The PDK used here is ASAP7 with modified .lib files: the timing, capacitance and power values were changed, while the .lef, .gds and wire RC files are unchanged. All results below are for the modified .lib, and differ from what the original PDK gives.

File: config.mk
export PLATFORM = asap7
export DESIGN_NAME = program_loader
export DESIGN_NICKNAME = d
export VERILOG_FILES = /design/src/rtl/program_loader.sv
export SDC_FILE = /design/constraint.sdc
export NUM_CORES = 1
export LEC_CHECK = 0
export BUFFER_PORTS_ARGS = -buffer_cell BUFx4_ASAP7_75t_R
export CAP_MARGIN = 10
export CORE_MARGIN = 2
export CORE_UTILIZATION = 28
export CORNER = TC
export DETAILED_ROUTE_END_ITERATION = 7
export GPL_TIMING_DRIVEN = 0
export PLACE_DENSITY_LB_ADDON = 0.15
export SYNTH_ARGS = -nofsm -noshare
export SYNTH_HDL_FRONTEND = slang
export SYNTH_SLANG_ARGS = --single-unit
export TC_NLDM_LIB_FILES = /design/modified/asap7sc7p5t_AO_RVT_TT_nldm_211120.lib /design/modified/asap7sc7p5t_INVBUF_RVT_TT_nldm_220122.lib /design/modified/asap7sc7p5t_OA_RVT_TT_nldm_211120.lib /design/modified/asap7sc7p5t_SIMPLE_RVT_TT_nldm_211120.lib /design/modified/asap7sc7p5t_SEQ_RVT_TT_nldm_220123.lib
File: constraint.sdc
# times in ps, capacitances in fF
create_clock -name clk -period 370 [get_ports clk]
set_input_delay 55.5 -clock clk [delete_from_list [all_inputs] [get_ports clk]]
set_output_delay 55.5 -clock clk [all_outputs]
set_load 1 [all_outputs]
File: src/rtl/program_loader.sv
// program_loader
//   Boot-time loader sitting in front of the processor. It accepts a program
//   image as a stream of words (length N, N instruction words, checksum),
//   writes the instruction words into instruction memory starting at
//   base_addr, and keeps the processor in reset until the image checksum
//   verifies.
//
// Ports
//   clk            system clock, rising edge
//   reset          synchronous active-high reset
//   start          one-cycle load request (honoured in IDLE, DONE, ERROR)
//   base_addr      first instruction-memory address, sampled on start
//   s_valid/s_data upstream word stream
//   s_ready        registered; high in LEN, DATA, CSUM
//   mem_we/mem_addr/mem_wdata  instruction-memory write port (1-cycle pulses)
//   cpu_reset      processor reset, low only in DONE
//   busy/done/error  status flags
//   words_written  data words written in the current load
module program_loader #(
    parameter int ADDR_WIDTH = 12,
    parameter int DATA_WIDTH = 16
) (
    input  logic                  clk,
    input  logic                  reset,
    input  logic                  start,
    input  logic [ADDR_WIDTH-1:0] base_addr,
    input  logic                  s_valid,
    input  logic [DATA_WIDTH-1:0] s_data,
    output logic                  s_ready,
    output logic                  mem_we,
    output logic [ADDR_WIDTH-1:0] mem_addr,
    output logic [DATA_WIDTH-1:0] mem_wdata,
    output logic                  cpu_reset,
    output logic                  busy,
    output logic                  done,
    output logic                  error,
    output logic [ADDR_WIDTH:0]   words_written
);

    localparam int LEN_W = ADDR_WIDTH + 1;

    typedef enum logic [2:0] {
        ST_IDLE,
        ST_LEN,
        ST_DATA,
        ST_CSUM,
        ST_DONE,
        ST_ERROR
    } state_t;

    state_t                state;
    state_t                next_state;
    logic [ADDR_WIDTH-1:0] addr;
    logic [LEN_W-1:0]      length;
    logic [DATA_WIDTH-1:0] checksum;
    logic                  beat;
    logic                  start_ok;
    logic                  len_too_big;
    logic                  last_data;

    assign beat        = s_valid & s_ready;
    assign start_ok    = start & (state inside {ST_IDLE, ST_DONE, ST_ERROR});
    // An image may fill the whole memory, so N == 2^ADDR_WIDTH is still legal.
    assign len_too_big = 32'(s_data) > (32'd1 << ADDR_WIDTH);
    assign last_data   = (words_written + LEN_W'(1)) == length;

    always_comb begin
        next_state = state;
        case (state)
            ST_IDLE, ST_DONE, ST_ERROR: begin
                if (start) next_state = ST_LEN;
            end
            ST_LEN: begin
                if (beat) begin
                    if (len_too_big)        next_state = ST_ERROR;
                    else if (s_data == '0)  next_state = ST_CSUM;
                    else                    next_state = ST_DATA;
                end
            end
            ST_DATA: begin
                if (beat && last_data) next_state = ST_CSUM;
            end
            ST_CSUM: begin
                if (beat) next_state = (s_data == checksum) ? ST_DONE : ST_ERROR;
            end
            default: next_state = ST_IDLE;
        endcase
    end

    // Status outputs are registered from next_state so they change on the
    // same edge as the state itself.
    always_ff @(posedge clk) begin
        if (reset) begin
            state         <= ST_IDLE;
            s_ready       <= 1'b0;
            cpu_reset     <= 1'b1;
            busy          <= 1'b0;
            done          <= 1'b0;
            error         <= 1'b0;
            mem_we        <= 1'b0;
            mem_addr      <= '0;
            mem_wdata     <= '0;
            words_written <= '0;
            addr          <= '0;
            length        <= '0;
            checksum      <= '0;
        end else begin
            state     <= next_state;
            s_ready   <= next_state inside {ST_LEN, ST_DATA, ST_CSUM};
            busy      <= next_state inside {ST_LEN, ST_DATA, ST_CSUM};
            cpu_reset <= next_state != ST_DONE;
            done      <= next_state == ST_DONE;
            error     <= next_state == ST_ERROR;
            mem_we    <= 1'b0;

            if (start_ok) begin
                addr          <= base_addr;
                checksum      <= '0;
                words_written <= '0;
                length        <= '0;
            end

            if (state == ST_LEN && beat) begin
                length <= LEN_W'(s_data);
            end

            if (state == ST_DATA && beat) begin
                mem_we        <= 1'b1;
                mem_addr      <= addr;
                mem_wdata     <= s_data;
                addr          <= addr + ADDR_WIDTH'(1);
                checksum      <= checksum + s_data;
                words_written <= words_written + LEN_W'(1);
            end
        end
    end

endmodule

File: asap7_excerpts/config.mk
# Excerpt of asap7/config.mk
# The design's config.mk overrides what is set with ?=.
export DONT_USE_CELLS          = *x1p*_ASAP7* *xp*_ASAP7*
export DONT_USE_CELLS          += SDF* ICG*
export PLACE_DENSITY ?= 0.60
export MIN_ROUTING_LAYER       ?= M2
export MIN_CLK_ROUTING_LAYER   ?= M4
export MAX_ROUTING_LAYER       ?= M7
File: asap7_excerpts/tech.lef
# Excerpt of asap7/lef/asap7_tech_1x_201209.lef
LAYER M2
  TYPE ROUTING ;
  DIRECTION HORIZONTAL ;
  WIDTH 0.018 ;
  PITCH 0.045 0.036 ;
END M2
LAYER M3
  TYPE ROUTING ;
  DIRECTION VERTICAL ;
  PITCH 0.036 ;
  WIDTH 0.018 ;
END M3
LAYER M4
  TYPE ROUTING ;
  DIRECTION HORIZONTAL ;
  PITCH 0.048 ;
  WIDTH 0.024 ;
END M4
LAYER M5
  TYPE ROUTING ;
  DIRECTION VERTICAL ;
  PITCH 0.048 ;
  WIDTH 0.024 ;
END M5
LAYER M6
  TYPE ROUTING ;
  DIRECTION HORIZONTAL ;
  PITCH 0.064 ;
  WIDTH 0.032 ;
END M6
LAYER M7
  TYPE ROUTING ;
  DIRECTION VERTICAL ;
  PITCH 0.064 ;
  WIDTH 0.032 ;
  TYPE ROUTING ;
  DIRECTION VERTICAL ;
END M7
# Excerpt of asap7/lef/asap7sc7p5t_28_R_1x_220121a.lef
SITE asap7sc7p5t
  CLASS CORE ;
  SIZE 0.054 BY 0.270 ;
END asap7sc7p5t
File: asap7_excerpts/setRC.tcl
# Excerpt of asap7/setRC.tcl
# kohm/um and fF/um, for estimates until the routed wires are extracted.
set_layer_rc -layer M2 -resistance 4.62311E-02 -capacitance 1.84542E-01
set_layer_rc -layer M3 -resistance 3.63251E-02 -capacitance 1.53955E-01
set_layer_rc -layer M4 -resistance 2.03083E-02 -capacitance 1.89434E-01
set_layer_rc -layer M5 -resistance 1.93005E-02 -capacitance 1.71593E-01
set_layer_rc -layer M6 -resistance 1.18619E-02 -capacitance 1.76146E-01
set_layer_rc -layer M7 -resistance 1.25311E-02 -capacitance 1.47030E-01
set_wire_rc -signal -resistance 3.23151E-02 -capacitance 1.73323E-01
set_wire_rc -clock -resistance 5.13971E-02 -capacitance 1.44549E-01
File: asap7_excerpts/modified/cells.lib
/* modified .lib: these are not the original PDK's values */
/* Excerpt of the modified library that the flow read. Cells: for some kinds of gate, the type with
   the most total area after synthesis of the first run. Some cells of the worst setup path after
   layout of the first run are included. Some of that path's arcs have their delay table, with only
   the index points near the path's slews and loads. Of an arc's conditions, only those that set its
   delay on the path are kept. Further tables are examples, with their first few index points only.
   Units and nominal conditions, the same in each file, are given once. Other cells, attributes and
   tables are omitted. */
/* /design/modified/asap7sc7p5t_AO_RVT_TT_nldm_211120.lib (modified) */
library (asap7sc7p5t_AO_RVT_TT_nldm_211120) {
  delay_model : table_lookup;
  capacitive_load_unit (1,ff);
  leakage_power_unit : "1pW";
  time_unit : "1ps";
  voltage_unit : "1V";
  input_threshold_pct_fall : 50;
  input_threshold_pct_rise : 50;
  nom_voltage : 0.7;
  output_threshold_pct_fall : 50;
  output_threshold_pct_rise : 50;
  slew_lower_threshold_pct_fall : 10;
  slew_lower_threshold_pct_rise : 10;
  slew_upper_threshold_pct_fall : 90;
  slew_upper_threshold_pct_rise : 90;
  lu_table_template (delay_template_7x7_x1) {
    variable_1 : input_net_transition;
    variable_2 : total_output_net_capacitance;
  }
  cell (AO21x2_ASAP7_75t_R) {
    area : 0.10206;
    pin (Y) {
      direction : output;
      function : "(A1 * A2) + (B)";
      max_capacitance : 92.16;
      timing () {
        related_pin : "A2";
        timing_sense : positive_unate;
        timing_type : combinational;
        cell_fall (delay_template_7x7_x1) {
          index_1 ("5, 10, 20");
          index_2 ("1.44, 2.88, 5.76");
          values ( \
            "20.9465, 24.0143, 29.0969", \
            "22.2111, 25.3007, 30.4191", \
            "24.9223, 28.0009, 33.0898" \
          );
        }
      }
    }
    pin (A1) {
      direction : input;
      capacitance : 0.395001;
      rise_capacitance : 0.395001;
      fall_capacitance : 0.389624;
    }
    pin (A2) {
      direction : input;
      capacitance : 0.405978;
      rise_capacitance : 0.405978;
      fall_capacitance : 0.405693;
    }
    pin (B) {
      direction : input;
      capacitance : 0.406437;
      rise_capacitance : 0.401296;
      fall_capacitance : 0.406437;
    }
  }
  cell (AOI21x1_ASAP7_75t_R) {
    area : 0.11664;
    leakage_power () {
      value : 196.786;
    }
    pin (Y) {
      direction : output;
      function : "(!A1 * !B) + (!A2 * !B)";
      max_capacitance : 23.04;
    }
    pin (A1) {
      direction : input;
      capacitance : 0.789889;
      rise_capacitance : 0.780169;
      fall_capacitance : 0.789889;
    }
    pin (A2) {
      direction : input;
      capacitance : 0.683935;
      rise_capacitance : 0.683935;
      fall_capacitance : 0.68335;
    }
    pin (B) {
      direction : input;
      capacitance : 0.805403;
      rise_capacitance : 0.805403;
      fall_capacitance : 0.804004;
    }
  }
}
/* /design/modified/asap7sc7p5t_INVBUF_RVT_TT_nldm_220122.lib (modified) */
library (asap7sc7p5t_INVBUF_RVT_TT_nldm_211120) {
  lu_table_template (delay_template_7x7_x1) {
    variable_1 : input_net_transition;
    variable_2 : total_output_net_capacitance;
  }
  power_lut_template (power_template_7x7_x1) {
    variable_1 : input_transition_time;
    variable_2 : total_output_net_capacitance;
  }
  cell (BUFx2_ASAP7_75t_R) {
    area : 0.0729;
    leakage_power () {
      value : 121.419;
    }
    pin (Y) {
      direction : output;
      function : "A";
      max_capacitance : 92.16;
      timing () {
        related_pin : "A";
        timing_sense : positive_unate;
        timing_type : combinational;
        cell_rise (delay_template_7x7_x1) {
          index_1 ("5, 10");
          index_2 ("1.44, 2.88, 5.76");
          values ( \
            "10.6262, 12.7067, 16.4557", \
            "11.7417, 13.7784, 17.5962" \
          );
        }
      }
      internal_power () {
        related_pin : "A";
        rise_power (power_template_7x7_x1) {
          index_1 ("5, 10, 20");
          index_2 ("1.44, 2.88");
          values ( \
            "0.26069, 0.273156", \
            "0.255222, 0.266653", \
            "0.243842, 0.251139" \
          );
        }
      }
    }
    pin (A) {
      direction : input;
      capacitance : 0.390024;
      rise_capacitance : 0.390024;
      fall_capacitance : 0.389988;
    }
  }
  cell (INVx1_ASAP7_75t_R) {
    area : 0.04374;
    leakage_power () {
      value : 79.8077;
    }
    pin (Y) {
      direction : output;
      function : "!A";
      max_capacitance : 46.08;
      timing () {
        related_pin : "A";
        timing_sense : negative_unate;
        timing_type : combinational;
        cell_fall (delay_template_7x7_x1) {
          index_1 ("10, 20, 40, 80");
          index_2 ("0.72, 1.44");
          values ( \
            "5.70763, 7.5181", \
            "7.47851, 9.89698", \
            "9.81906, 13.1887", \
            "12.8446, 17.5512" \
          );
        }
      }
    }
    pin (A) {
      direction : input;
      capacitance : 0.508341;
      rise_capacitance : 0.508341;
      fall_capacitance : 0.508111;
    }
  }
}
/* /design/modified/asap7sc7p5t_OA_RVT_TT_nldm_211120.lib (modified) */
library (asap7sc7p5t_OA_RVT_TT_nldm_211120) {
  lu_table_template (delay_template_7x7_x1) {
    variable_1 : input_net_transition;
    variable_2 : total_output_net_capacitance;
  }
  cell (OA211x2_ASAP7_75t_R) {
    area : 0.11664;
    leakage_power () {
      value : 305.801;
    }
    pin (Y) {
      direction : output;
      function : "(A1 * B * C) + (A2 * B * C)";
      max_capacitance : 92.16;
      timing () {
        related_pin : "A1";
        timing_sense : positive_unate;
        timing_type : combinational;
        cell_rise (delay_template_7x7_x1) {
          index_1 ("5, 10");
          index_2 ("1.44, 2.88");
          values ( \
            "21.8813, 25.3636", \
            "23.0533, 26.54" \
          );
        }
      }
    }
    pin (A1) {
      direction : input;
      capacitance : 0.37095;
      rise_capacitance : 0.367173;
      fall_capacitance : 0.37095;
    }
    pin (A2) {
      direction : input;
      capacitance : 0.39285;
      rise_capacitance : 0.392655;
      fall_capacitance : 0.39285;
    }
    pin (B) {
      direction : input;
      capacitance : 0.299297;
      rise_capacitance : 0.299297;
      fall_capacitance : 0.294537;
    }
    pin (C) {
      direction : input;
      capacitance : 0.307385;
      rise_capacitance : 0.307385;
      fall_capacitance : 0.300851;
    }
  }
}
/* /design/modified/asap7sc7p5t_SIMPLE_RVT_TT_nldm_211120.lib (modified) */
library (asap7sc7p5t_SIMPLE_RVT_TT_nldm_211120) {
  lu_table_template (delay_template_7x7_x1) {
    variable_1 : input_net_transition;
    variable_2 : total_output_net_capacitance;
  }
  power_lut_template (power_template_7x7_x1) {
    variable_1 : input_transition_time;
    variable_2 : total_output_net_capacitance;
  }
  cell (AND2x2_ASAP7_75t_R) {
    area : 0.08748;
    leakage_power () {
      value : 191.726;
    }
    pin (Y) {
      direction : output;
      function : "(A * B)";
      max_capacitance : 92.16;
    }
    pin (A) {
      direction : input;
      capacitance : 0.463993;
      rise_capacitance : 0.463993;
      fall_capacitance : 0.451299;
    }
    pin (B) {
      direction : input;
      capacitance : 0.505269;
      rise_capacitance : 0.504984;
      fall_capacitance : 0.505269;
    }
  }
  cell (AND5x1_ASAP7_75t_R) {
    area : 0.11664;
    pin (Y) {
      direction : output;
      function : "(A * B * C * D * E)";
      max_capacitance : 368.64;
      timing () {
        related_pin : "E";
        timing_sense : positive_unate;
        timing_type : combinational;
        cell_fall (delay_template_7x7_x1) {
          index_1 ("10, 20");
          index_2 ("5.76, 11.52");
          values ( \
            "26.4779, 38.5876", \
            "28.8792, 40.9898" \
          );
        }
      }
    }
    pin (A) {
      direction : input;
      capacitance : 0.494836;
      rise_capacitance : 0.493001;
      fall_capacitance : 0.494836;
    }
    pin (B) {
      direction : input;
      capacitance : 0.448956;
      rise_capacitance : 0.448956;
      fall_capacitance : 0.438701;
    }
    pin (C) {
      direction : input;
      capacitance : 0.448065;
      rise_capacitance : 0.448065;
      fall_capacitance : 0.436691;
    }
    pin (D) {
      direction : input;
      capacitance : 0.449446;
      rise_capacitance : 0.449446;
      fall_capacitance : 0.437056;
    }
    pin (E) {
      direction : input;
      capacitance : 0.484823;
      rise_capacitance : 0.484823;
      fall_capacitance : 0.47147;
    }
  }
  cell (MAJx2_ASAP7_75t_R) {
    area : 0.13122;
    leakage_power () {
      value : 269.398;
    }
    pin (Y) {
      direction : output;
      function : "(A * B) + (A * C) + (B * C)";
      max_capacitance : 92.16;
      timing () {
        related_pin : "A";
        timing_sense : positive_unate;
        timing_type : combinational;
        when : "(B * !C)";
        cell_fall (delay_template_7x7_x1) {
          index_1 ("5, 10, 20");
          index_2 ("1.44, 2.88");
          values ( \
            "23.3177, 26.5117", \
            "24.5613, 27.7563", \
            "27.4145, 30.6086" \
          );
        }
      }
    }
    pin (A) {
      direction : input;
      capacitance : 0.448213;
      rise_capacitance : 0.44794;
      fall_capacitance : 0.448213;
    }
    pin (B) {
      direction : input;
      capacitance : 0.845782;
      rise_capacitance : 0.839078;
      fall_capacitance : 0.845782;
    }
    pin (C) {
      direction : input;
      capacitance : 0.719257;
      rise_capacitance : 0.719257;
      fall_capacitance : 0.718633;
    }
  }
  cell (NAND2x1_ASAP7_75t_R) {
    area : 0.08748;
    leakage_power () {
      value : 98.5343;
    }
    pin (Y) {
      direction : output;
      function : "(!A) + (!B)";
      max_capacitance : 46.08;
      timing () {
        related_pin : "B";
        timing_sense : negative_unate;
        timing_type : combinational;
        cell_rise (delay_template_7x7_x1) {
          index_1 ("5, 10, 20");
          index_2 ("0.72, 1.44, 2.88");
          values ( \
            "6.98777, 9.53056, 14.3956", \
            "8.43446, 10.9299, 15.8051", \
            "11.046, 13.9273, 18.8007" \
          );
        }
      }
    }
    pin (A) {
      direction : input;
      capacitance : 0.70303;
      rise_capacitance : 0.70303;
      fall_capacitance : 0.677319;
    }
    pin (B) {
      direction : input;
      capacitance : 0.703135;
      rise_capacitance : 0.702079;
      fall_capacitance : 0.703135;
    }
  }
  cell (NOR2x1_ASAP7_75t_R) {
    area : 0.08748;
    leakage_power () {
      value : 99.296;
    }
    pin (Y) {
      direction : output;
      function : "(!A * !B)";
      max_capacitance : 46.08;
      timing () {
        related_pin : "A";
        timing_sense : negative_unate;
        timing_type : combinational;
        cell_rise (delay_template_7x7_x1) {
          index_1 ("5, 10");
          index_2 ("0.72, 1.44, 2.88");
          values ( \
            "6.07748, 7.91469, 11.534", \
            "7.06208, 8.91379, 12.5519" \
          );
        }
      }
    }
    pin (A) {
      direction : input;
      capacitance : 0.75102;
      rise_capacitance : 0.722807;
      fall_capacitance : 0.75102;
    }
    pin (B) {
      direction : input;
      capacitance : 0.762885;
      rise_capacitance : 0.762885;
      fall_capacitance : 0.761033;
    }
  }
  cell (OR3x1_ASAP7_75t_R) {
    area : 0.08748;
    leakage_power () {
      value : 107.677;
    }
    pin (Y) {
      direction : output;
      function : "(A) + (B) + (C)";
      max_capacitance : 46.08;
    }
    pin (A) {
      direction : input;
      capacitance : 0.603339;
      rise_capacitance : 0.603339;
      fall_capacitance : 0.6012;
    }
    pin (B) {
      direction : input;
      capacitance : 0.564123;
      rise_capacitance : 0.552578;
      fall_capacitance : 0.564123;
    }
    pin (C) {
      direction : input;
      capacitance : 0.564415;
      rise_capacitance : 0.551792;
      fall_capacitance : 0.564415;
    }
  }
  cell (OR4x1_ASAP7_75t_R) {
    area : 0.10206;
    pin (Y) {
      direction : output;
      function : "(A) + (B) + (C) + (D)";
      max_capacitance : 46.08;
      timing () {
        related_pin : "B";
        timing_sense : positive_unate;
        timing_type : combinational;
        cell_fall (delay_template_7x7_x1) {
          index_1 ("5, 10, 20");
          index_2 ("0.72, 1.44");
          values ( \
            "23.3498, 26.1163", \
            "24.0415, 26.8151", \
            "25.5247, 28.2909" \
          );
        }
      }
    }
    pin (A) {
      direction : input;
      capacitance : 0.608098;
      rise_capacitance : 0.608098;
      fall_capacitance : 0.604348;
    }
    pin (B) {
      direction : input;
      capacitance : 0.562892;
      rise_capacitance : 0.551895;
      fall_capacitance : 0.562892;
    }
    pin (C) {
      direction : input;
      capacitance : 0.558733;
      rise_capacitance : 0.54777;
      fall_capacitance : 0.558733;
    }
    pin (D) {
      direction : input;
      capacitance : 0.578577;
      rise_capacitance : 0.565888;
      fall_capacitance : 0.578577;
    }
  }
  cell (XNOR2x2_ASAP7_75t_R) {
    area : 0.16038;
    leakage_power () {
      value : 392.651;
    }
    pin (Y) {
      direction : output;
      function : "(A * B) + (!A * !B)";
      max_capacitance : 92.16;
      timing () {
        related_pin : "A";
        timing_sense : positive_unate;
        timing_type : combinational;
        when : "B";
        cell_rise (delay_template_7x7_x1) {
          index_1 ("5, 10");
          index_2 ("1.44, 2.88, 5.76");
          values ( \
            "20.1097, 23.5035, 29.3317", \
            "21.17, 24.5633, 30.3927" \
          );
        }
      }
      internal_power () {
        related_pin : "B";
        when : "!A";
        rise_power (power_template_7x7_x1) {
          index_1 ("5, 10, 20");
          index_2 ("1.44, 2.88");
          values ( \
            "0.440722, 0.447776", \
            "0.437159, 0.44392", \
            "0.431912, 0.438673" \
          );
        }
      }
    }
    pin (A) {
      direction : input;
      capacitance : 0.855936;
      rise_capacitance : 0.852186;
      fall_capacitance : 0.855936;
    }
    pin (B) {
      direction : input;
      capacitance : 0.827506;
      rise_capacitance : 0.827506;
      fall_capacitance : 0.735478;
    }
  }
}
/* /design/modified/asap7sc7p5t_SEQ_RVT_TT_nldm_220123.lib (modified) */
library (asap7sc7p5t_SEQ_RVT_TT_nldm_220123) {
  lu_table_template (delay_template_7x7) {
    variable_1 : input_net_transition;
    variable_2 : total_output_net_capacitance;
  }
  power_lut_template (passive_power_template_7x1) {
    variable_1 : input_transition_time;
  }
  cell (DFFHQNx1_ASAP7_75t_R) {
    area : 0.2916;
    leakage_power () {
      value : 259.603;
    }
    pin (QN) {
      direction : output;
      function : "IQN";
      max_capacitance : 46.08;
      timing () {
        related_pin : "CLK";
        timing_sense : non_unate;
        timing_type : rising_edge;
        cell_rise (delay_template_7x7) {
          index_1 ("5, 10, 20, 40");
          index_2 ("0.72, 1.44, 2.88, 5.76");
          values ( \
            "46.4167, 51.2409, 59.098, 72.2725", \
            "48.1252, 52.9548, 60.8135, 73.9863", \
            "51.3509, 56.1819, 64.0397, 77.2136", \
            "56.6977, 61.5309, 69.3943, 82.5639" \
          );
        }
      }
    }
    pin (CLK) {
      direction : input;
      capacitance : 0.465241;
      rise_capacitance : 0.464978;
      fall_capacitance : 0.465241;
      internal_power () {
        when : "(!D * !QN)";
        fall_power (passive_power_template_7x1) {
          index_1 ("5, 10, 20");
          values ( \
            "0.482023, 0.47914, 0.474185" \
          );
        }
      }
    }
    pin (D) {
      direction : input;
      capacitance : 0.547646;
      rise_capacitance : 0.547646;
      fall_capacitance : 0.544592;
    }
    ff (IQN,IQNN) {
      clocked_on : "CLK";
      next_state : "!D";
    }
  }
}
# results with the modified .lib
## Use of the excerpt's cells after synthesis of the first run

Cells by type:

| cell | count | area of all instances (um2) |
|---|---|---|
| DFFHQNx1 | 90 | 26.244 |
| BUFx2 | 91 | 6.634 |
| XNOR2x2 | 37 | 5.934 |
| NAND2x1 | 55 | 4.811 |
| OA211x2 | 38 | 4.432 |
| INVx1 | 96 | 4.199 |
| OR3x1 | 45 | 3.937 |
| AOI21x1 | 26 | 3.033 |
| NOR2x1 | 31 | 2.712 |
| AND2x2 | 23 | 2.012 |
| MAJx2 | 9 | 1.181 |
| OR4x1 | 11 | 1.123 |
| AND5x1 | 4 | 0.467 |
| types not in the excerpt (22) | 157 | 17.000 |
| all cells | 713 | 83.718 |

## Worst setup path after layout of the first run, arc by arc

With extracted wires. A load is pins plus wire; the timer also models wire resistance, so a delay can differ from the table's value at that load.

| launch | value |
|---|---|
| path type | flip-flop to flip-flop |
| launch clock arrival | 38.7 ps |

Arcs:

| cell | arc | edge in and out | input wire delay (ps) | input slew (ps) | load capacitance (fF) | arc delay (ps) | output arrival (ps) |
|---|---|---|---|---|---|---|---|
| DFFHQNx1 | CLK to QN | rise to rise | 0.0 | 18.5 | 1.69 | 57.0 | 95.7 |
| INVx1 | A to Y | rise to fall | 0.2 | 26.8 | 1.24 | 10.2 | 106.1 |
| NAND2x1 | B to Y | fall to rise | 0.1 | 11.1 | 1.41 | 11.1 | 117.3 |
| FAx1 | A to CON | rise to fall | 0.1 | 16.9 | 2.17 | 23.7 | 141.1 |
| FAx1 | A to CON | fall to rise | 0.2 | 38.9 | 1.48 | 31.5 | 172.8 |
| INVx1 | A to Y | rise to fall | 0.1 | 42.8 | 0.81 | 10.4 | 183.3 |
| MAJx2 | C to Y | fall to fall | 0.0 | 11.3 | 0.73 | 24.6 | 208.0 |
| MAJx2 | A to Y | fall to fall | 0.1 | 8.7 | 1.51 | 24.4 | 232.4 |
| AO21x2 | A2 to Y | fall to fall | 0.1 | 11.2 | 2.55 | 24.6 | 257.2 |
| AO222x2 | B1 to Y | fall to fall | 0.7 | 14.1 | 1.69 | 39.4 | 297.2 |
| MAJx2 | C to Y | fall to fall | 0.2 | 14.8 | 0.99 | 26.1 | 323.6 |
| MAJx2 | B to Y | fall to fall | 0.1 | 9.5 | 2.27 | 28.6 | 352.3 |
| AND5x1 | E to Y | fall to fall | 0.3 | 13.9 | 0.62 | 16.6 | 369.1 |
| OR4x1 | B to Y | fall to fall | 0.0 | 5.4 | 0.72 | 23.4 | 392.5 |

| end of the path | value |
|---|---|
| arrival time | 392.6 ps |
| required time | 405.3 ps |
| slack | 12.8 ps |

# results with the modified .lib
==> results of run 1 <==
[power breakdown]
group	internal [mW]	switching, mW
combinational	0.0434	0.0359
sequential	0.246	0.00362
clock	0.0860	0.113
[sequential cells by signal (all words and copies together), names as in the netlist, 3 cells and up]
register       count
words_written     13
length            13
mem_addr          12
addr              12
mem_wdata         16
checksum          16
state              3
[repair_timing]
action | CTS | global route
setup buffers | 0 | 5
endpoints found under the setup margin | 0 | 1
gates resized for setup | 0 | 1
[worst min-delay path, delay by kind of cell]
kind,cells,cell delay [ps]
buf+inv,1,10
compound gates,1,8
simple gates,1,9
[stage by stage]
stage               total power [mW]  TNS, ps  hold WS, ps
floorplan                     0.3154        0        53.59
global placement              0.3394   -5.826        58.12
global route                  0.5459        0        28.78
finish                        0.5283        0        31.76
CTS                           0.5345        0        29.48
detailed placement            0.3394   -3.137        58.53
[placed cells by master, fill, tap and decap left out, types with 11 or more instances in the layout]
cell type	count
AND2x2	23
AND3x1	17
AO21x1	26
AOI21x1	26
BUFx2	91
BUFx4	78
DFFHQNx1	90
INVx1	96
NAND2x1	55
NOR2x1	31
OA211x2	38
OA21x2	43
OR2x2	14
OR3x1	45
OR4x1	11
XNOR2x2	37
[area by class of cell]
type                    count  area [sq um]  share of cell area, %
plain buffers              95         7.071                  7.275
clock buffers              10         1.035                  1.065
clock inverters             6         1.283                  1.320
inverters                  96         4.199                  4.320
multi-input cells         432         46.22                  47.55
flip-flops and latches     90         26.24                  27.00
well taps                 126         3.674                  3.780
repair buffers             74         7.480                  7.695
[cell families after synthesis]
kind of cell | count (synthesis) | synth area share (%)
buf+inv | 191 | 13.46
simple gates | 212 | 22.85
fa+ha+maj | 11 | 1.898
xor+xnor | 44 | 8.481
flops | 90 | 31.35
compound gates | 165 | 21.96
[worst paths after layout]
kind | startpoint | endpoint | slack [ps]
worst min-delay path | s_data[8] | length[8] | 32
worst min register to register | length[9] | length[9] | 57
worst max-delay path | checksum[0] | checksum[15] | 13
worst max register to register | checksum[0] | checksum[15] | 13
[routing by layer]
metal	vias to the layer above	global-route usage [%]	wire, um
M1	2480	-	-
M2	3411	13.72	987
M3	219	11.53	1046
M4	62	1.443	117
M5	0	2.132	88
M6	0	0	0
M7	-	0	0
==> qor.txt, run 1 <==
vias after detailed routing - 6172
Power Density - 5434 nW/um^2
Synth area leaders - DFFHQNx1 31%, BUFx2 7.9%, XNOR2x2 7.1%
Yosys reg bits - 90
Worst VDD drop - 1.460 mV
DP HPWL - 1.700 mm
GPL Wtd Cong - 0.5577
minimum clock period - 357.2 ps
Clock Path Buffers - 2
placed instance count - 908
Synth warnings - 1
final net count - 832
Cell variety after synth - 35
CP max-delay cell - DFFHQNx1
Starting Density - 28.57%
H-tree depth - 3
Slew @ Worst Pin - 52.78 ps
Worst Hold Class - in2reg
pin count of the biggest net entering global routing - 17
CTS tree - built
WHS Path Cells - 3
Synth area leader - DFFHQNx1
DRT antenna net count - 0
die width - 21.29 um
CP dominant cell by count - MAJx2
share of Yosys cell area claimed by the top area cell type - 31.35%
share of cells above drive strength 1 - 44.46%
pre-CTS setup slack - -3.137 ps
clk_skew - 3.764 ps
DP Area - 94.43 sq um
wire per inst - 2.411 um
Setup crit start kind - flop
utilization after layout - 33.17%
global-route wire length before repair - 3.303 mm
Worst-path clk slew - 18 ps
Layout area overhead - 16.11%
Synth async-reset ratio - 0%
# diodes - 0
Num CTS Buffers - 9
fill count - 1492
Die Area - 453.3 sq um
drc violations - 0
number of global-route vias before repair - 5666
First DRT Iteration DRCs - 118
CP peak stage delay - 57 ps
Final Cycle Share - 96.55%
FMAX - 2799 MHz
Worst path depth - 13
Arrival @ worst endpoint - 393 ps
Skew-Pair Late Insertion Delay - 40 ps
critical path class - reg2reg
All-Layer GR Usage - 5.918%
final hold violations - 0
Critical Path RT - 405 ps
outcome - finished clean
Synth Cell Area - 83.72 sq um
Avg Inst Size Synth - 0.1174 sq um
root buf cell - BUFx4
Vert. Die Dim - 21.29 um
Crit path max-delay family - adder cells
Cell Rows - 63
Buffers & Inverters on Critical Path - 2
Final Setup Violations - 0
worst-case reg-to-reg path depth - 13
vias per cell - 6.644
RSZ-0062 raised after global routing - false
post-route cell area - 97.20 sq um
setup ws final - 12.77 ps
Primary FF master, synth - DFFHQNx1
I/O Buffers - 69
LEAKAGE - 127.8 nW
crit path capture type - flop
ordered list of cells on the worst path - INVx1 > NAND2x1 > FAx1 > FAx1 > INVx1 > MAJx2 > MAJx2 > AO21x2 > AO222x2 > MAJx2 > MAJx2 > AND5x1 > OR4x1
Post-CTS Hold Buffers - 0
crit-path max FO - 3
clock sinks - 90
grt ovf - 0
Ports - 79
top cells by count, synth - 96 x INVx1, 91 x BUFx2, 90 x DFFHQNx1
drt pass-1 iters - 4
Core Region - 293.0 sq um
max_slew headroom - 83.51%
post-synthesis sequential area ratio - 31.35%
final WL - 2.240 mm
max_cap viols - 0
max-slew violation count - 0
top-count cell post-synth - INVx1
Mapped Nets - 747
Final Non-Filler Cells - 929
Post-Syn Instances - 713
(Power assumes the default switching activity.)
==> inputs of run 2 (changes only) <==
--- a/config.mk
+++ b/config.mk
@@ -5,12 +5,12 @@
 export SDC_FILE = /design/constraint.sdc
 export NUM_CORES = 1
 export LEC_CHECK = 0
-export BUFFER_PORTS_ARGS = -buffer_cell BUFx4_ASAP7_75t_R
 export CAP_MARGIN = 10
 export CORE_MARGIN = 2
 export CORE_UTILIZATION = 28
 export CORNER = TC
 export DETAILED_ROUTE_END_ITERATION = 7
+export DONT_BUFFER_PORTS = 1
 export GPL_TIMING_DRIVEN = 0
 export PLACE_DENSITY_LB_ADDON = 0.15
 export SYNTH_ARGS = -nofsm -noshare
# results with the modified .lib
==> run 2 against run 1 <==
Against the previous run:
- sequential share of layout area up 2.4 points
- critical path depth unchanged
- flip-flop and latch count unchanged
- worst setup slack worse by 0.64 ps
- utilization down 2.7 points
- cell count down 7.5%
- clock power down 6%
- clock-buffer cell count up 1
- maximum frequency down 0.18%
- non-clock buffer count down 68
- highest routed layer unchanged
- critical path type unchanged
- largest power group unchanged
==> qor.txt, run 2 (synthesis results as in run 1) <==
post-route cell area - 89.35 sq um (-8.1%)
crit-path max FO - 3 (unchanged)
final net count - 764 (-8.2%)
Vert. Die Dim - 21.29 um (unchanged)
clock sinks - 90 (unchanged)
fill count - 1403 (-6.0%)
grt ovf - 0 (unchanged)
ordered list of cells on the worst path - INVx1 > NAND2x1 > FAx1 > FAx1 > INVx1 > MAJx2 > MAJx2 > AO21x2 > AO222x2 > MAJx2 > MAJx2 > AND5x1 > OR4x1
All-Layer GR Usage - 5.922% (about the same)
First DRT Iteration DRCs - 123 (+4.2%)
global-route wire length before repair - 3.287 mm (-0.48%)
crit path capture type - flop
Slew @ Worst Pin - 51.26 ps (-1.519 ps)
Clock Path Buffers - 2 (unchanged)
die width - 21.29 um (unchanged)
Final Power - 0.5049 mW (-4.4%)
max-slew violation count - 0 (unchanged)
Die Area - 453.3 sq um (unchanged)
number of global-route vias before repair - 5592 (-1.3%)
Skew-Pair Late Insertion Delay - 40 ps (about the same)
H-tree depth - 3 (unchanged)
root buf cell - BUFx4
DP HPWL - 1.738 mm (+2.3%)
wl on M2 - 916 um (-7.2%)
Arrival @ worst endpoint - 393 ps (about the same)
Num CTS Buffers - 9 (unchanged)
most common cell after layout, fill and taps aside - INVx1
final hold violations - 0 (unchanged)
placed instance count - 839 (-7.6%)
DP Area - 87.39 sq um (-7.5%)
Final Non-Filler Cells - 859 (-7.5%)
Power Density - 5651 nW/um^2 (+4.0%)
# diodes - 0 (unchanged)
clk_skew - 3.770 ps (+0.005620 ps)
LEAKAGE - 115.4 nW (-9.7%)
Setup crit start kind - flop
DRT antenna net count - 0 (unchanged)
drc violations - 0 (unchanged)
max_slew headroom - 83.98% (+0.47 points)
Post-CTS Hold Buffers - 0 (unchanged)
Final Cycle Share - 96.72% (+0.17 points)
pin count of the biggest net entering global routing - 14 (-3)
M4 wire len - 155 um (+32%)
share of cells above drive strength 1 - 39.15% (-5.3 points)
FMAX - 2794 MHz (-0.18%)
GPL Wtd Cong - 0.5711 (+2.4%)
CP peak stage delay - 57 ps (about the same)
final WL - 2.249 mm (+0.40%)
Layout area overhead - 6.723%
utilization after layout - 30.49% (-2.7 points)
drt pass-1 iters - 4 (unchanged)
Buffers & Inverters on Critical Path - 2 (unchanged)
vias after detailed routing - 6018 (-2.5%)
most frequent cells in the layout - 96 x INVx1, 91 x BUFx2, 90 x DFFHQNx1
Critical Path RT - 405 ps (about the same)
Regs by FF count - checksum: 16 flops, mem_wdata: 16 flops
I/O Buffers - 0 (-100%)
M3 WL - 1.081 mm (+3.3%)
outcome - finished clean
critical path class - reg2reg
CP dominant cell by count - MAJx2
vias per cell - 7.006 (+5.5%)
Core Region - 293.0 sq um (unchanged)
Worst VDD drop - 1.734 mV (+19%)
Final Setup Violations - 0 (unchanged)
max_cap viols - 0 (unchanged)
Starting Density - 28.57% (unchanged)
Worst-path clk slew - 19 ps (about the same)
Ports - 79 (unchanged)
Worst Hold Class - in2reg
minimum clock period - 357.9 ps (+0.6376 ps)
CTS tree - built
wire per inst - 2.618 um (+8.6%)
CP max-delay cell - DFFHQNx1
Cell Rows - 63 (unchanged)
Setup TNS - 0 ps (unchanged)
Crit path max-delay family - adder cells
-- run 2: metrics by stage --
| stage | setup WS, ps | hold WS, ps |
|---|---|---|
| after floorplan | 20.74 | 53.59 |
| after global placement | -0.5567 | 58.57 |
| after detailed placement | -2.872 | 58.86 |
| after CTS | 1.543 | 15.29 |
| after global routing | -0.4715 | 15.24 |
| final | 12.13 | 17.19 |
-- run 2: area by class of cell --
cell class                      count  area, sq um  area share, %
Timing Repair Buffer                6       0.5249         0.5875
Multi-Input combinational cell    432        46.22          51.73
Sequential cell                    90        26.24          29.37
Buffer                             95        7.071          7.914
Clock buffer                       11        1.152          1.289
Clock inverter                      3       0.2624         0.2937
Inverter                           96        4.199          4.700
Tap cell                          126        3.674          4.112
-- run 2: worst paths after layout --
check	from	endpoint	slack, ps	depth (start not counted)
worst max register to register	checksum[0]	checksum[15]	12	13
worst min-delay path	base_addr[0]	addr[0]	17	2
worst min register to register	length[5]	length[5]	58	2
worst max-delay path	checksum[0]	checksum[15]	12	13
-- run 2: what timing repair did --
action	4_1_cts	5_1_grt
endpoints found under the setup margin	0	1
gates resized for setup	0	1
setup buffers	0	6
-- run 2: power breakdown --
part | total, mW | leakage [nW] | internal [mW] | switching, mW
combinational | 0.0661 | 91.3 | 0.0335 | 0.0325
clock | 0.188 | 1.71 | 0.0886 | 0.0994
sequential | 0.251 | 22.3 | 0.247 | 0.00361
-- run 2: routing by layer --
layer  global-route usage (%)  vias to the layer above  share of wire, %
M7                          0                        -                 0
M6                          0                        0                 0
M5                      2.105                        0               4.2
M4                      1.978                       69               6.9
M3                      11.97                      256                48
M2                      12.75                     3352                41
M1                          -                     2341                 -
==> inputs of run 3 (changes only) <==
--- a/config.mk
+++ b/config.mk
@@ -7,8 +7,9 @@
 export LEC_CHECK = 0
 export CAP_MARGIN = 10
 export CORE_MARGIN = 2
-export CORE_UTILIZATION = 28
+export CORE_UTILIZATION = 64
 export CORNER = TC
+export CTS_BUF_LIST = BUFx16f_ASAP7_75t_R
 export DETAILED_ROUTE_END_ITERATION = 7
 export DONT_BUFFER_PORTS = 1
 export GPL_TIMING_DRIVEN = 0
# results with the modified .lib
==> run 3 against run 2 <==
Against the previous run:
- clock skew decreased by 1.0 ps
- die area decreased by 47%
- worst setup slack got worse by 3.9 ps
- clock-buffer cell count decreased by 2
- clock power increased by 110%
- first-iteration DRC count decreased by 14%
- combinational power decreased by 1%
- utilization increased by 42 points
==> qor.txt, run 3 (synthesis results as in run 1) <==
outcome - finished clean
Skew-Pair Late Insertion Delay - 29 ps (-12 ps)
max_cap viols - 0 (unchanged)
setup ws final - 8.201 ps (-3.933 ps)
number of global-route vias before repair - 5587 (-0.089%)
I/O Buffers - 0 (unchanged)
Starting Density - 66.69% (+38 points)
Arrival @ worst endpoint - 383 ps (-10 ps)
most common cell after layout, fill and taps aside - INVx1
share of cells above drive strength 1 - 39.07% (-0.083 points)
utilization after layout - 72.02% (+42 points)
Setup crit start kind - flop
Final Power - 0.7062 mW (+40%)
ordered list of cells on the worst path - INVx1 > NAND2x1 > FAx1 > FAx1 > INVx1 > MAJx2 > MAJx2 > AO21x2 > AO222x2 > MAJx2 > MAJx2 > AND5x1 > OR4x1
vias after detailed routing - 6231 (+3.5%)
most frequent cells in the layout - 96 x INVx1, 91 x BUFx2, 90 x DFFHQNx1
Num CTS Buffers - 9 (unchanged)
crit-path max FO - 3 (unchanged)
Vert. Die Dim - 15.44 um (-27%)
final WL - 1.873 mm (-17%)
wire per inst - 2.301 um (-12%)
root buf cell - BUFx16f
Critical Path RT - 392 ps (-14 ps)
crit path capture type - flop
die width - 15.44 um (-27%)
All-Layer GR Usage - 9.311% (+3.4 points)
Ports - 79 (unchanged)
FMAX - 2764 MHz (-1.1%)
Final Cycle Share - 97.78% (+1.1 points)
drt pass-1 iters - 4 (unchanged)
final net count - 761 (-0.39%)
Core Region - 125.5 sq um (-57%)
placed instance count - 795 (-5.2%)
reg2reg end - checksum[15]
Worst VDD drop - 4.315 mV (+150%)
pre-CTS setup slack - 2.340 ps (+5.212 ps)
First DRT Iteration DRCs - 106 (-14%)
final hold violations - 0 (unchanged)
Final Non-Filler Cells - 814 (-5.2%)
max-slew violation count - 0 (unchanged)
Final Setup Violations - 0 (unchanged)
minimum clock period - 361.8 ps (+3.933 ps)
# diodes - 0 (unchanged)
pin count of the biggest net entering global routing - 17 (+3)
Reg2Reg Launch Point - checksum[0]
Slew @ Worst Pin - 55.35 ps (+4.084 ps)
worst-case reg-to-reg path depth - 13 (unchanged)
LEAKAGE - 118.6 nW (+2.8%)
DP Area - 86.11 sq um (-1.5%)
Cell Rows - 41 (-35%)
Power Density - 7811 nW/um^2 (+38%)
drc violations - 0 (unchanged)
CP dominant cell by count - MAJx2
H-tree depth - 3 (unchanged)
DP HPWL - 1.420 mm (-18%)
Clock Path Buffers - 2 (unchanged)
grt ovf - 0 (unchanged)
Regs by FF count - checksum: 16 flops, mem_wdata: 16 flops
GPL Wtd Cong - 0.5764 (+0.93%)
clock sinks - 90 (unchanged)
CTS tree - built
critical path class - reg2reg
clk_skew - 2.767 ps (-1.003 ps)
global-route wire length before repair - 2.894 mm (-12%)
Worst Hold End - addr[0]
reg2reg setup slack - 8 ps (-4 ps)
CP peak stage delay - 53 ps (-3 ps)
DRT antenna net count - 0 (unchanged)
Worst-path clk slew - 8 ps (-11 ps)
CP max-delay cell - DFFHQNx1
post-route cell area - 90.41 sq um (+1.2%)
HP Start - base_addr[0]
vias per cell - 7.655 (+9.3%)
WHS Path Cells - 2 (unchanged)
Worst Hold Class - in2reg
max_slew headroom - 82.70% (-1.3 points)
Die Area - 238.3 sq um (-47%)
Layout area overhead - 7.994%
run 3: changes by cell type in the layout (fill, tap and decap cells not counted), sizes merged:
cell	previous run	this run
BUF	112	107
INV	99	101
CKINVDC	0	2
run 3: layer usage:
layer,vias to the layer above,track usage (%),routed length (um)
M1,2336,-,-
M2,3328,20.35,673
M3,489,18.59,885
M4,78,2.911,226
M5,0,3.442,87
M6,0,0,0
M7,-,0,0
run 3: area by class of cell:
type	count	area, sq um
Clock buffer	9	2.887
Inverter	96	4.199
Multi-Input combinational cell	432	46.22
Clock inverter	7	1.137
Timing Repair Buffer	3	0.2624
Fill cell	653	35.12
Sequential cell	90	26.24
Buffer	95	7.071
Tap cell	82	2.391
run 3: per-stage QoR:
step | setup TNS, ps | hold WS [ps]
finish | 0 | 30.47
global route | -1.032 | 30.51
CTS | 0 | 29.97
detailed placement | 0 | 55.22
global placement | 0 | 56.17
floorplan | 0 | 53.59
run 3: how the worst max path moves through the flow:
stage          slack [ps]         from  cells past startpoint           end
2_1_floorplan          21    s_data[0]                     13  checksum[15]
3_3_place_gp            4    s_data[0]                     13  checksum[15]
3_5_place_dp            2    s_data[0]                     13  checksum[15]
4_1_cts                 4  checksum[0]                     13  checksum[15]
5_1_grt                -1  checksum[0]                     13  checksum[15]
6_report                8  checksum[0]                     13  checksum[15]
run 3: timing repair:
action,4_1_cts,5_1_grt
gates resized for setup,0,1
endpoints found under the setup margin,0,1
hold buffers,0,0
setup buffers,0,3
run 3: where the power goes:
group / switching (mW) / internal [mW]
sequential: 0.00374 / 0.251
combinational: 0.0317 / 0.0335
clock: 0.122 / 0.264
total: 0.157 / 0.549
run 3: worst max-delay path, delay by kind of cell, from the launching register on:
kind	cells	cell delay (ps)
DFF	1	53
AOI/OAI and AO/OA	2	64
and+or+nand+nor	3	52
adders and majority gates	6	163
buffers and inverters	2	21
